$ cat config.mk
export PLATFORM = ihp-sg13g2
export DESIGN_NAME = block_check_seq
export DESIGN_NICKNAME = d
export VERILOG_FILES = /design/src/rtl/block_check_seq.sv
export SDC_FILE = /design/constraint.sdc
export NUM_CORES = 1
export LEC_CHECK = 0
export BUFFER_PORTS_ARGS = -buffer_cell sg13g2_buf_2
export CORE_MARGIN = 30
export CORE_UTILIZATION = 55
export DETAILED_ROUTE_END_ITERATION = 8
export PLACE_DENSITY = 0.86
export SYNTH_ARGS = -nofsm -noshare
export SYNTH_HDL_FRONTEND = slang
export SYNTH_SLANG_ARGS = --single-unit
$ cat constraint.sdc
create_clock -name clk -period 1.15 [get_ports clk]
set_clock_uncertainty 0.1 [all_clocks]
set_input_delay 0.345 -clock clk [delete_from_list [all_inputs] [get_ports clk]]
set_output_delay 0.345 -clock clk [all_outputs]
set_load 0.05 [all_outputs]
$ cat src/rtl/block_check_seq.sv
// Store-and-forward sequencer: buffers one framed character stream, resets the
// begin/end checker, replays the frame gap-free and returns the sampled verdict.
module block_check_seq #(
  parameter int DEPTH = 16,
  parameter int LEN_W = 5
) (
  input  logic             clk,
  input  logic             reset,
  input  logic             in_valid,
  output logic             in_ready,
  input  logic [7:0]       in_char,
  input  logic             in_last,
  output logic             chk_reset,
  output logic [7:0]       chk_char,
  input  logic             chk_result,
  output logic             res_valid,
  input  logic             res_ready,
  output logic             res_pass,
  output logic             res_ovf,
  output logic [LEN_W-1:0] res_len
);

  localparam int               AW    = $clog2(DEPTH);
  localparam logic [LEN_W-1:0] FULL  = LEN_W'(DEPTH);
  localparam logic [LEN_W-1:0] ONE   = LEN_W'(1);
  localparam logic [7:0]       SPACE = 8'h20;

  typedef enum logic [2:0] {LOAD, CLEAR, FEED, WAIT, REPORT} state_t;

  state_t           state;
  logic [7:0]       mem [DEPTH];
  logic [LEN_W-1:0] count;
  logic [LEN_W-1:0] rd;
  logic             ovf;
  logic             clr;
  logic             accept;
  logic             store;

  assign accept    = in_valid & in_ready;
  assign store     = accept & (count != FULL);
  assign chk_reset = ~reset | clr;

  always_ff @(posedge clk) begin
    if (store) mem[count[AW-1:0]] <= in_char;
  end

  // rd holds the index of the character to present on the next FEED cycle,
  // so chk_char can be registered while still streaming without bubbles.
  always_ff @(posedge clk or negedge reset) begin
    if (!reset) begin
      state     <= LOAD;
      count     <= '0;
      rd        <= '0;
      ovf       <= 1'b0;
      clr       <= 1'b0;
      in_ready  <= 1'b1;
      chk_char  <= SPACE;
      res_valid <= 1'b0;
      res_pass  <= 1'b0;
      res_ovf   <= 1'b0;
      res_len   <= '0;
    end else begin
      case (state)
        LOAD: begin
          if (accept) begin
            if (count != FULL) count <= count + ONE;
            else               ovf   <= 1'b1;
            if (in_last) begin
              state    <= CLEAR;
              in_ready <= 1'b0;
              clr      <= 1'b1;
            end
          end
        end
        CLEAR: begin
          clr      <= 1'b0;
          rd       <= ONE;
          chk_char <= mem[0];
          state    <= FEED;
        end
        FEED: begin
          if (rd == count) begin
            chk_char <= SPACE;
            state    <= WAIT;
          end else begin
            chk_char <= mem[rd[AW-1:0]];
            rd       <= rd + ONE;
          end
        end
        WAIT: begin
          res_pass  <= chk_result & ~ovf;
          res_ovf   <= ovf;
          res_len   <= count;
          res_valid <= 1'b1;
          state     <= REPORT;
        end
        REPORT: begin
          if (res_ready) begin
            res_valid <= 1'b0;
            count     <= '0;
            ovf       <= 1'b0;
            in_ready  <= 1'b1;
            state     <= LOAD;
          end
        end
        default: state <= LOAD;
      endcase
    end
  end

endmodule

### After elaboration in Yosys (flattened, before gate mapping)

Memories as Yosys holds them, arrays and structs flattened.
Cells that the tools add are included.

* register bits: 32
* bits in latches: 0
* RAM bits: 128
* ROM bits: 0
* input bits: 14
* memories kept: 1

* $add $sub $neg: 2
* multipliers: 0
* divide/modulo/power cells: 0
* order comparisons: 0
* equal/unequal tests: 13
* shift-type cells: 0
* mux-type cells: 27
* bitwise gates (word level): 6
* reduce and logical (&&, ||, !) cells: 12

Memories
* mem: words 16, bits a word 8, rd ports 2, clocked after Yosys merged registers in 0, wr ports 1, line 31 `logic [7:0] mem [DEPTH];`

Operators by type and width (count)
* 5-bit two-way mux: 4
* 5-bit one-hot mux with 2 select lines: 2
* 8-bit one-hot mux with 2 select lines: 1
* 4-bit AND reduction: 4
* 3-bit one-hot mux with 5 select lines: 1
* 2-bit inequality test, second input constant: 7
* 3-bit two-way mux: 4
* 5-bit by 1-bit adder with 5-bit output, second input constant: 2
* 1-bit two-way mux: 10
* 8-bit two-way mux: 1
* 1-bit one-hot mux with 2 select lines: 4
* 2-bit nonzero test: 4
* 3-bit by 2-bit == test with 1-bit output, second input constant: 2
* 5-bit == test: 1
* 5-bit inequality test, second input constant: 1
* 2-bit AND reduction: 2
* 1-bit bitwise AND: 3
* 3-bit by 1-bit == test with 1-bit output, second input constant: 1
* 3-bit == test, second input constant: 1
* 3-bit zero test: 1
* 3-bit AND reduction: 1
* 1-bit inverter: 2
* 1-bit OR: 1

### Logic depth before layout (Yosys ltp)

Gate-level depths: netlist of run 1.

* depth in word-level cells: 4
* mapped depth: 7
* depth with buffers taken out: 5

### Worst setup path after synthesis of run 1

Ideal clock, no wire load.

* path type: in2reg
* from: input in_valid
* to: memory mem[15][0]
* library setup time: 0.122 ns
* arrival: 0.987 ns
* setup slack: -0.060 ns
* cell stages on the path: 6
* cell sequence: nand2b_1 > or2_1 > buf_1 > nor2_1 > buf_2 > mux2_1

* longest elaborated chain between the ends: 4

RTL lines
* from (decl): line 9 `input logic in_valid,`
* 1-bit bitwise AND: line 39 `assign accept = in_valid & in_ready;`
* 1-bit bitwise AND: line 40 `assign store = accept & (count != FULL);`
* 1-bit two-way mux: line 44 `if (store) mem[count[AW-1:0]] <= in_char;`
* 1-bit two-way mux (not written as such): line 44
* to (decl): line 31

Every way passes these cells.

### Final worst setup path of run 1

* from: register rd[1]
* to: register chk_char[5]

* longest elaborated chain between the ends: 3
* elaborated cells between the ends (all ways): 4
* classes of those cells: eq/ne: 1; mux: 2; memory: 1

RTL lines
* from (decl): line 33 `logic [LEN_W-1:0] rd;`
* from (signal assigned): line 87 `rd <= rd + ONE;`
* memory read 16 x 8 bit / 5-bit == test (equally long branches)
* 8-bit two-way mux *: line 82 `if (rd == count) begin`
* 8-bit one-hot mux with 2 select lines *: line 63 `case (state)`
* to (signal assigned): line 78 `chk_char <= mem[0];`
* to (signal assigned): line 86 `chk_char <= mem[rd[AW-1:0]];`
* to (decl): line 14 `output logic [7:0] chk_char,`

Mark *: on every way between the ends. The rest lies on a longest branch, timed or not.
A chain may end at the register's enable or synchronous reset.

==> impl_metrics.yaml, run 1 <==
min_path:
  min_from: "chk_result"
  hold_path.class: "input port to flip-flop"
  holdPathStages: 3
drt:
  wl_metal3_um: 11800
  via_count: 5628
  metal2_length_um: 16700
  drtPass1Iterations: 4
  wire_per_inst_um: 33.4
  via_per_inst: 6.32
  drtIter0Drc: 292
  wl_metal4_um: 1130
  routed.top_layer: "Metal4"
  wl_um: 29700
  drcViolationCount: 0
  antenna_left: 0
critical_path:
  cp-start-kind: "flip-flop"
  cp-startpoint: "rd[1]"
  critPathMaxFanout: 7
  cp.arrival_ps: 1400
  worstPathCellList: "buf_8 > buf_16 > buf_16 > mux2_1 > mux4_1 > nand2_1 > nand3b_1 > a21oi_1"
  reg2reg_depth: 8
  crit_family: "multiplexers"
  endpoint_kind: "flip-flop"
  rr_startpoint: "rd[1]"
  crit_buf_inv: 3
  critPathSlowestCell: "dfrbpq_2"
  required_ps: 1290
  critPathMaxStageDelay_ps: 200
  path_class: "flip-flop to flip-flop"
  path_depth: 8
  crit_top_cell: "buf_16"
timing:
  fin_ws_ps: -107
  setup_viol: 68
  fin_setup_tns_ps: -1770
  rsz0062_at_grt: "true"
  fin_crit_sh_pct: 109
  post-route-min-period_ps: 1260
  hold_violations: 0
  fmax_mhz: 796
  tightestPinTransition_ps: 188
  relSlewSlack_pct: 92.5
  final_max_slew_viol_count: 0
  drv_fanout: 1
outcome:
  outcome: "finished, violations left"
  violations: "fanout limit, setup timing"
cts:
  clk_pin_slew_ps: 30
  cts_buffers: 49
  tritoncts: "done"
  clockBufferDepth: 3
  clock_sinks: 160
  cts_htree_levels: 5
  cts-root-buf: "buf_8"
  holdBufCountCts: 0
  clock_latency_ps: 380
global_routing:
  antenna_found_initial: 0
  track_usage_pct: 7.83
  grt_max_degree: 17
  overflow: 0
  grt_pass1_wl_um: 43400
  grt_pass1_vias: 5828
die:
  die_x_um: 221
  dieArea_mm2: 0.0487
  nWellTaps: 0
  initial_core_util_pct: 55.8
  dieHeight_um: 221
  ios: 32
  fp.coreArea_mm2: 0.0255
  rows: 42
synth:
  avgSynthCellArea_um2: 23.7
  muxShareOfSynthArea_pct: 26.8
  syn_area_mm2: 0.0142
  synth_ff_type: "dfrbpq_1"
  synth_most_common_cell: "dfrbpq_1"
  netlist_instances: 600
  yosys.area.top_type_share_pct: 55.2
  yosys.area.top_type: "dfrbpq_1"
  synth.area.top_cells: "dfrbpq_1 (55%), mux2_1 (20%), mux4_1 (7.0%), nor2_1 (2.0%), buf_2 (1.6%)"
  ys_ff_latch: 160
  synthSimpleGateAreaFrac_pct: 8.61
  synth-compound-area-share_pct: 3.03
  ys_seq_area_share_pct: 55.2
  yosys-top-cells-count: "dfrbpq_1 (160), mux2_1 (155), nor2_1 (39)"
  synth_warnings: 1
  ys_types: 34
  synth_comb_area_leader: "multiplexers"
  synth_xor_area_share_pct: 1.02
finish:
  syn_to_final_growth_pct: 30.3
  multi_input_area_mm2: 0.00572
  final_area_mm2: 0.0185
  antenna_cells: 0
  nets: 905
  drive_gt1_share_pct: 23.5
  num-fill-cells: 906
  seq_area_mm2: 0.00788
power_and_ir_drop:
  power.total_uw: 13900
  p_leak_uw: 0.623
  ir_drop_v: 0.0102
  p_per_area_mw_per_mm2: 749
placed_design:
  portBuffers: 31
  placed_cell_area_mm2: 0.0160
  pre_cts_slack_ps: -374
  hpwl_um: 19500
  place.gp.congestion: 0.494
run:
  maxCapViolations: 0
==> layer usage <==
metal   track usage [%]  vias up
Metal1                -     2727
Metal2             20.7     2730
Metal3             11.3      171
Metal4            0.305        0
Metal5                0        -
==> final timing paths <==
check,endpoint,slack (ps)
worst max-delay path,chk_char[5],-110
worst min-delay path,res_pass,70
worst max register to register,chk_char[5],-110
worst min register to register,res_pass,210
max in group asynchronous,chk_char[5],480
min in group asynchronous,state[0],230
==> per-stage QoR <==
| stage | std cells | util (%) | hold WS, ps |
|---|---|---|---|
| after floorplan | 727 | - | 172 |
| after global placement | 811 | 62.8 | 172 |
| after detailed placement | 812 | 62.8 | 182 |
| after CTS | 876 | 71.5 | 24.6 |
| after global routing | 890 | 72.7 | 40.7 |
| final | 890 | 72.7 | 70.3 |
==> report_power, final <==
part	total, uW	internal [uW]	switching [uW]
Clock	6080	4130	1950
Combinational	214	61.9	152
Sequential	7580	7560	21.1
Total	13900	11800	2120
==> worst reg2reg max path, stage by stage (launching register included) <==
cell and delay (ps):
dfrbpq_2 200, buf_8 90, buf_16 70, buf_16 70
mux2_1 170, mux4_1 200, nand2_1 60, nand3b_1 90
a21oi_1 80
==> kinds of logic (layout without fill, tap and decap cells) <==
logic type | count (synthesis) | in the layout
mux | 181 | 181
flops | 160 | 160
simple gates | 135 | 135
buf+inv | 71 | 234
compound gates | 42 | 42
xor+xnor | 10 | 10
other cells | 1 | 128
==> layout by cell type, fill, tap and decap left out, types with 4 or more instances in the layout <==
master    instances
buf_16           22
o21ai_1          15
a21oi_1           9
dfrbpq_2         25
tiehi           128
nor2_2           12
a21oi_2           7
nand2_2           4
nand2b_1          9
xnor2_1           7
a21o_1            6
dfrbpq_1        135
inv_1             4
or4_1             5
buf_8            80
nand4_1           4
buf_2            35
buf_1            80
nand3_1          10
buf_4            10
nand3b_1         12
nand2_1          19
nand2b_2          4
mux4_1           26
mux2_1          155
nor2b_1          12
nor2_1           28
==> cell type report <==
class                      instances  share of cell area [%]
sequential                       160                    42.6
inverter                           7                   0.255
tie                              128                    5.02
multi-input combinational        368                    30.9
timing repair buffer             177                    13.1
clock buffer                      50                    8.17
==> flip-flops by register name (all words and copies together), names as in the netlist <==
| signal | cells |
|---|---|
| chk_char | 8 |
| clr | 1 |
| count | 5 |
| in_ready | 1 |
| mem | 128 |
| ovf | 1 |
| rd | 5 |
| res_len | 5 |
| res_ovf | 1 |
| res_pass | 1 |
| res_valid | 1 |
| state | 3 |
==> repair_timing <==
item | in CTS | in global routing
setup buffers | 16 | 15
pin swaps | 26 | 19
setup endpoints to repair | 133 | 156
gates resized for setup | 86 | 39
No activity file was read; power rests on OpenSTA's default activity.
==> run 2, diff against run 1 <==
--- a/config.mk
+++ b/config.mk
@@ -6,7 +6,7 @@
 export NUM_CORES = 1
 export LEC_CHECK = 0
 export BUFFER_PORTS_ARGS = -buffer_cell sg13g2_buf_2
-export CORE_MARGIN = 30
+export CORE_MARGIN = 24
 export CORE_UTILIZATION = 55
 export DETAILED_ROUTE_END_ITERATION = 8
 export PLACE_DENSITY = 0.86
==> constraint.sdc (replaced) <==
create_clock -name clk -period 1.1 [get_ports clk]
set_clock_uncertainty 0.1 [all_clocks]
set_input_delay 0.33 -clock clk [delete_from_list [all_inputs] [get_ports clk]]
set_output_delay 0.33 -clock clk [all_outputs]
set_load 0.05 [all_outputs]
==> impl_metrics.yaml, run 2 (synthesis results as in run 1) <==
timing:
  drv_fanout: 1
  fin_ws_ps: -269
  relSlewSlack_pct: 90.4
  whs_ps: 72.3
  rsz0062_at_grt: "true"
  tightestPinTransition_ps: 240
  final_max_slew_viol_count: 0
  post-route-min-period_ps: 1370
  fin_crit_sh_pct: 124
  setup_viol: 154
  hold_violations: 0
  fmax_mhz: 731
critical_path:
  critPathSlowestCell: "dfrbpq_2"
  required_ps: 1260
  critPathMaxStageDelay_ps: 210
  worstPathCellList: "buf_8 > xnor2_1 > nand3_1 > o21ai_1 > buf_4 > a21o_1 > a21oi_2"
  cp.arrival_ps: 1520
  endpoint_kind: "flip-flop"
  critPathMaxFanout: 8
  cp-start-kind: "flip-flop"
  path_class: "flip-flop to flip-flop"
drt:
  via_count: 6121
  drcViolationCount: 0
  antenna_left: 0
  wire_per_inst_um: 37.8
  drtPass1Iterations: 4
  wl_um: 34200
  drtIter0Drc: 534
  via_per_inst: 6.76
placed_design:
  place.gp.congestion: 0.479
  placed_cell_area_mm2: 0.0160
  portBuffers: 31
  place.detailed.instances: 804
  hpwl_um: 19700
power_and_ir_drop:
  p_leak_uw: 0.586
  power.total_uw: 14500
  pwr-share-seq_pct: 54.5
  p_sw_share_pct: 15.4
  p_sw_uw: 2240
  ir_drop_v: 0.0104
  p_per_area_mw_per_mm2: 780
  p_int_uw: 12300
  power.share.clock_pct: 43.9
  combinationalPowerShare_pct: 1.6
finish:
  final_cell_mix: "mux2_1 (154), dfrbpq_1 (139), tiehi (128), buf_1 (88), buf_8 (83)"
  nets: 920
  drive_gt1_share_pct: 24.3
  antenna_cells: 0
  largest_reg_flops: 128
  utilization_pct: 75.0
  syn_to_final_growth_pct: 31.2
  final_cells: 905
  final_area_mm2: 0.0186
  final_common_cell: "mux2_1"
global_routing:
  antenna_found_initial: 0
  grt.metal3_usage_pct: 13.6
  use_metal2_pct: 26.6
  grt_pass1_wl_um: 47000
  grtUsagemetal4_pct: 1.09
  overflow: 0
  grt_busiest_layer: "Metal2"
  track_usage_pct: 9.94
  grt_max_degree: 17
  grt_pass1_vias: 5920
cts:
  clockBufferDepth: 3
  cts-root-buf: "buf_8"
  clock_sinks: 160
  cts_buffers: 49
  holdBufCountCts: 0
  clock_latency_ps: 380
  cts_htree_levels: 5
  clk_pin_slew_ps: 30
  tritoncts: "done"
outcome:
  outcome: "finished, violations left"
  violations: "fanout limit, setup timing"
die:
  nWellTaps: 0
  die_x_um: 209
  fp.coreArea_mm2: 0.0248
  rows: 41
  dieHeight_um: 209
  dieArea_mm2: 0.0436
  ios: 32
  initial_core_util_pct: 57.2
run:
  maxCapViolations: 0
min_path:
  hold_path.class: "input port to flip-flop"
run 2: cell count changes in the layout (fill, tap and decap cells not counted), sizes merged:
cell	previous run	this run
buf	227	242
run 2: path summary, 6_finish.rpt:
path	from	to	slack [ps]	depth (start not counted)
worst max-delay path	rd[1]	chk_char[0]	-270	7
worst min-delay path	chk_result	res_pass	70	3
worst max register to register	rd[1]	chk_char[0]	-270	7
worst min register to register	mem[11][5]	mem[11][5]	220	1
max in group asynchronous	reset	res_pass	240	4
min in group asynchronous	reset	count[1]	220	2
run 2: layout make-up:
type / instances / area [um^2]
clock buffers: 50 / 1510
tie cells: 128 / 929
multi-input cells: 368 / 5750
flip-flops and latches: 160 / 7880
fillers: 808 / 6210
repair buffers: 192 / 2530
inverters: 7 / 43.5
run 2: through the flow:
step,setup slack (ps),TNS (ps)
after floorplan,-72.7,-6190
after CTS,-204,-5280
after global placement,-338,-33860
after detailed placement,-366,-36700
final,-269,-15090
after global routing,-321,-24330
run 2: what timing repair did:
| item | in CTS | in global routing |
|---|---|---|
| gates cloned | 0 | 0 |
| setup endpoints to repair | 162 | 174 |
| pin swaps | 17 | 21 |
| endpoints found under the hold margin | 0 | 0 |
| gates resized for setup | 91 | 39 |
| setup buffers | 34 | 21 |
run 2: worst max-delay path: cells and delay by family, from the launching register on:
family,cells,cell delay [ps]
flops,1,210
compound gates,3,390
buf+inv,2,280
simple gates,1,160
xor+xnor,1,100
run 2: layer usage:
metal / up-vias / wire length (um)
Metal5: - / 26
Metal4: 8 / 3220
Metal3: 428 / 12700
Metal2: 2930 / 18200
Metal1: 2755 / -
run 2: power by group through the flow:
stage / clock network (uW) / logic, uW / registers (uW)
2_1_floorplan: 0 / 122 / 7970
3_3_place_gp: 0 / 187 / 7970
3_5_place_dp: 0 / 197 / 7980
4_1_cts: 6290 / 208 / 7920
5_1_grt: 6620 / 257 / 7920
6_report: 6380 / 237 / 7920
==> run 3, diff against run 2 <==
--- a/config.mk
+++ b/config.mk
@@ -8,8 +8,9 @@
 export BUFFER_PORTS_ARGS = -buffer_cell sg13g2_buf_2
 export CORE_MARGIN = 24
 export CORE_UTILIZATION = 55
+export CTS_CLUSTER_DIAMETER = 40
 export DETAILED_ROUTE_END_ITERATION = 8
-export PLACE_DENSITY = 0.86
+export PLACE_DENSITY = 0.75
 export SYNTH_ARGS = -nofsm -noshare
 export SYNTH_HDL_FRONTEND = slang
 export SYNTH_SLANG_ARGS = --single-unit
==> impl_metrics.yaml, run 3 (synthesis results as in run 1) <==
critical_path:
  critPathMaxStageDelay_ps: 220
  rr_startpoint: "rd[2]"
  critPathMaxFanout: 8
  required_ps: 1240
  reg2reg_depth: 7
  path_class: "flip-flop to flip-flop"
  cp.arrival_ps: 1450
  crit_family: "compound AO/OA/AOI/OAI gates"
  worstPathCellList: "buf_8 > xnor2_1 > nand3_1 > o21ai_1 > buf_4 > o21ai_1 > a21oi_2"
  path_depth: 7
  cp-start-kind: "flip-flop"
  crit_top_cell: "o21ai_1"
  crit_buf_inv: 2
  critPathSlowestCell: "dfrbpq_2"
  r2r_slack_ps: -210
  endpoint_kind: "flip-flop"
  rr_endpoint: "rd[2]"
outcome:
  violations: "fanout limit, setup timing"
  outcome: "finished, violations left"
finish:
  multi_input_area_mm2: 0.00571
  nets: 918
  num-fill-cells: 953
  syn_to_final_growth_pct: 30.7
  largest_reg_flops: 128
  utilization_pct: 74.7
  seq_area_mm2: 0.00788
  drive_gt1_share_pct: 24.4
  final_common_cell: "mux2_1"
  antenna_cells: 0
  final_cell_mix: "mux2_1 (154), dfrbpq_1 (135), tiehi (128), buf_8 (82), buf_1 (81)"
drt:
  via_per_inst: 6.01
  via_count: 5428
  drtIter0Drc: 269
  antenna_left: 0
  drtPass1Iterations: 4
  wl_um: 27300
  wire_per_inst_um: 30.3
  drcViolationCount: 0
min_path:
  holdPathStages: 3
  holdPathEnd: "clr"
  min_from: "in_last"
  hold_path.class: "input port to flip-flop"
placed_design:
  place.gp.congestion: 0.474
  hpwl_um: 19600
  portBuffers: 31
power_and_ir_drop:
  p_per_area_mw_per_mm2: 776
  ir_drop_v: 0.00686
  p_leak_uw: 0.563
  power.total_uw: 14400
timing:
  fmax_mhz: 765
  fin_ws_ps: -207
  setup_viol: 98
  tightestPinTransition_ps: 188
  relSlewSlack_pct: 92.5
  drv_fanout: 1
  fin_crit_sh_pct: 119
  rsz0062_at_grt: "true"
  final_max_slew_viol_count: 0
  post-route-min-period_ps: 1310
  hold_violations: 0
global_routing:
  track_usage_pct: 8.53
  grt_pass1_vias: 5748
  antenna_found_initial: 0
  overflow: 0
  grt_max_degree: 17
  grt_pass1_wl_um: 41600
die:
  nWellTaps: 0
  fp.coreArea_mm2: 0.0248
  die_x_um: 209
  initial_core_util_pct: 57.2
  dieArea_mm2: 0.0436
  rows: 41
  ios: 32
  dieHeight_um: 209
cts:
  cts_htree_levels: 5
  cts_buffers: 49
  tritoncts: "done"
  clock_latency_ps: 370
  clk_pin_slew_ps: 30
  clock_sinks: 160
  clockBufferDepth: 3
  cts-root-buf: "buf_8"
run:
  maxCapViolations: 0
## run 3: area by class of cell
| cell class | count | area share [%] |
|---|---|---|
| timing repair buffer | 190 | 13.4 |
| inverter | 7 | 0.254 |
| clock buffer | 50 | 8.14 |
| multi-input combinational | 368 | 30.7 |
| sequential | 160 | 42.5 |
| tie | 128 | 5.00 |
## run 3: power by group
group	total (uW)	switching, uW	internal [uW]
clock	6260	1940	4320
combinational	228	154	74.0
sequential	7920	19.2	7900
## run 3: worst reg2reg max path: cells and delay by family (launching register included)
kind | cells | stage delay, ps
AOI/OAI and AO/OA | 3 | 370
buffers and inverters | 2 | 270
DFF | 1 | 220
and+or+nand+nor | 1 | 130
xor gates and xnor gates | 1 | 80
## run 3: stage by stage
stage / TNS, ps / std cells / worst slack (ps) / hold WS, ps / cell area [um^2]
after floorplan: -6190 / 727 / -72.7 / 172 / 15300
after global placement: -34210 / 810 / -305 / 173 / 16100
after detailed placement: -38490 / 812 / -328 / 184 / 16100
after CTS: -2930 / 893 / -189 / 23.6 / 18300
after global routing: -12180 / 903 / -278 / 34.7 / 18600
final: -4270 / 903 / -207 / 67.2 / 18600
## run 3: what timing repair did
item | CTS | global route
setup buffers | 31 | 12
endpoints found under the setup margin | 152 | 177
pin swaps | 11 | 22
resized for setup | 84 | 34
hold buffers | 0 | 0
## run 3: worst max-delay path by stage
stage          startpoint     endpoint  slack (ps)
2_1_floorplan    in_valid   mem[10][0]         -70
3_3_place_gp     in_valid   mem[14][0]        -310
3_5_place_dp     in_valid   mem[14][0]        -330
4_1_cts             rd[1]  chk_char[5]        -190
5_1_grt             rd[2]        rd[1]        -280
6_report            rd[2]        rd[2]        -210
## run 3: routing by layer
layer   share of wire (%)  GRT usage [%]  wire length, um  up-vias
Metal3                 42           13.1            11500      135
Metal2                 54           21.9            14700     2542
Metal5              0.073              0               20        -
Metal1                  -              -                -     2749
Metal4                3.9         0.0205             1070        2
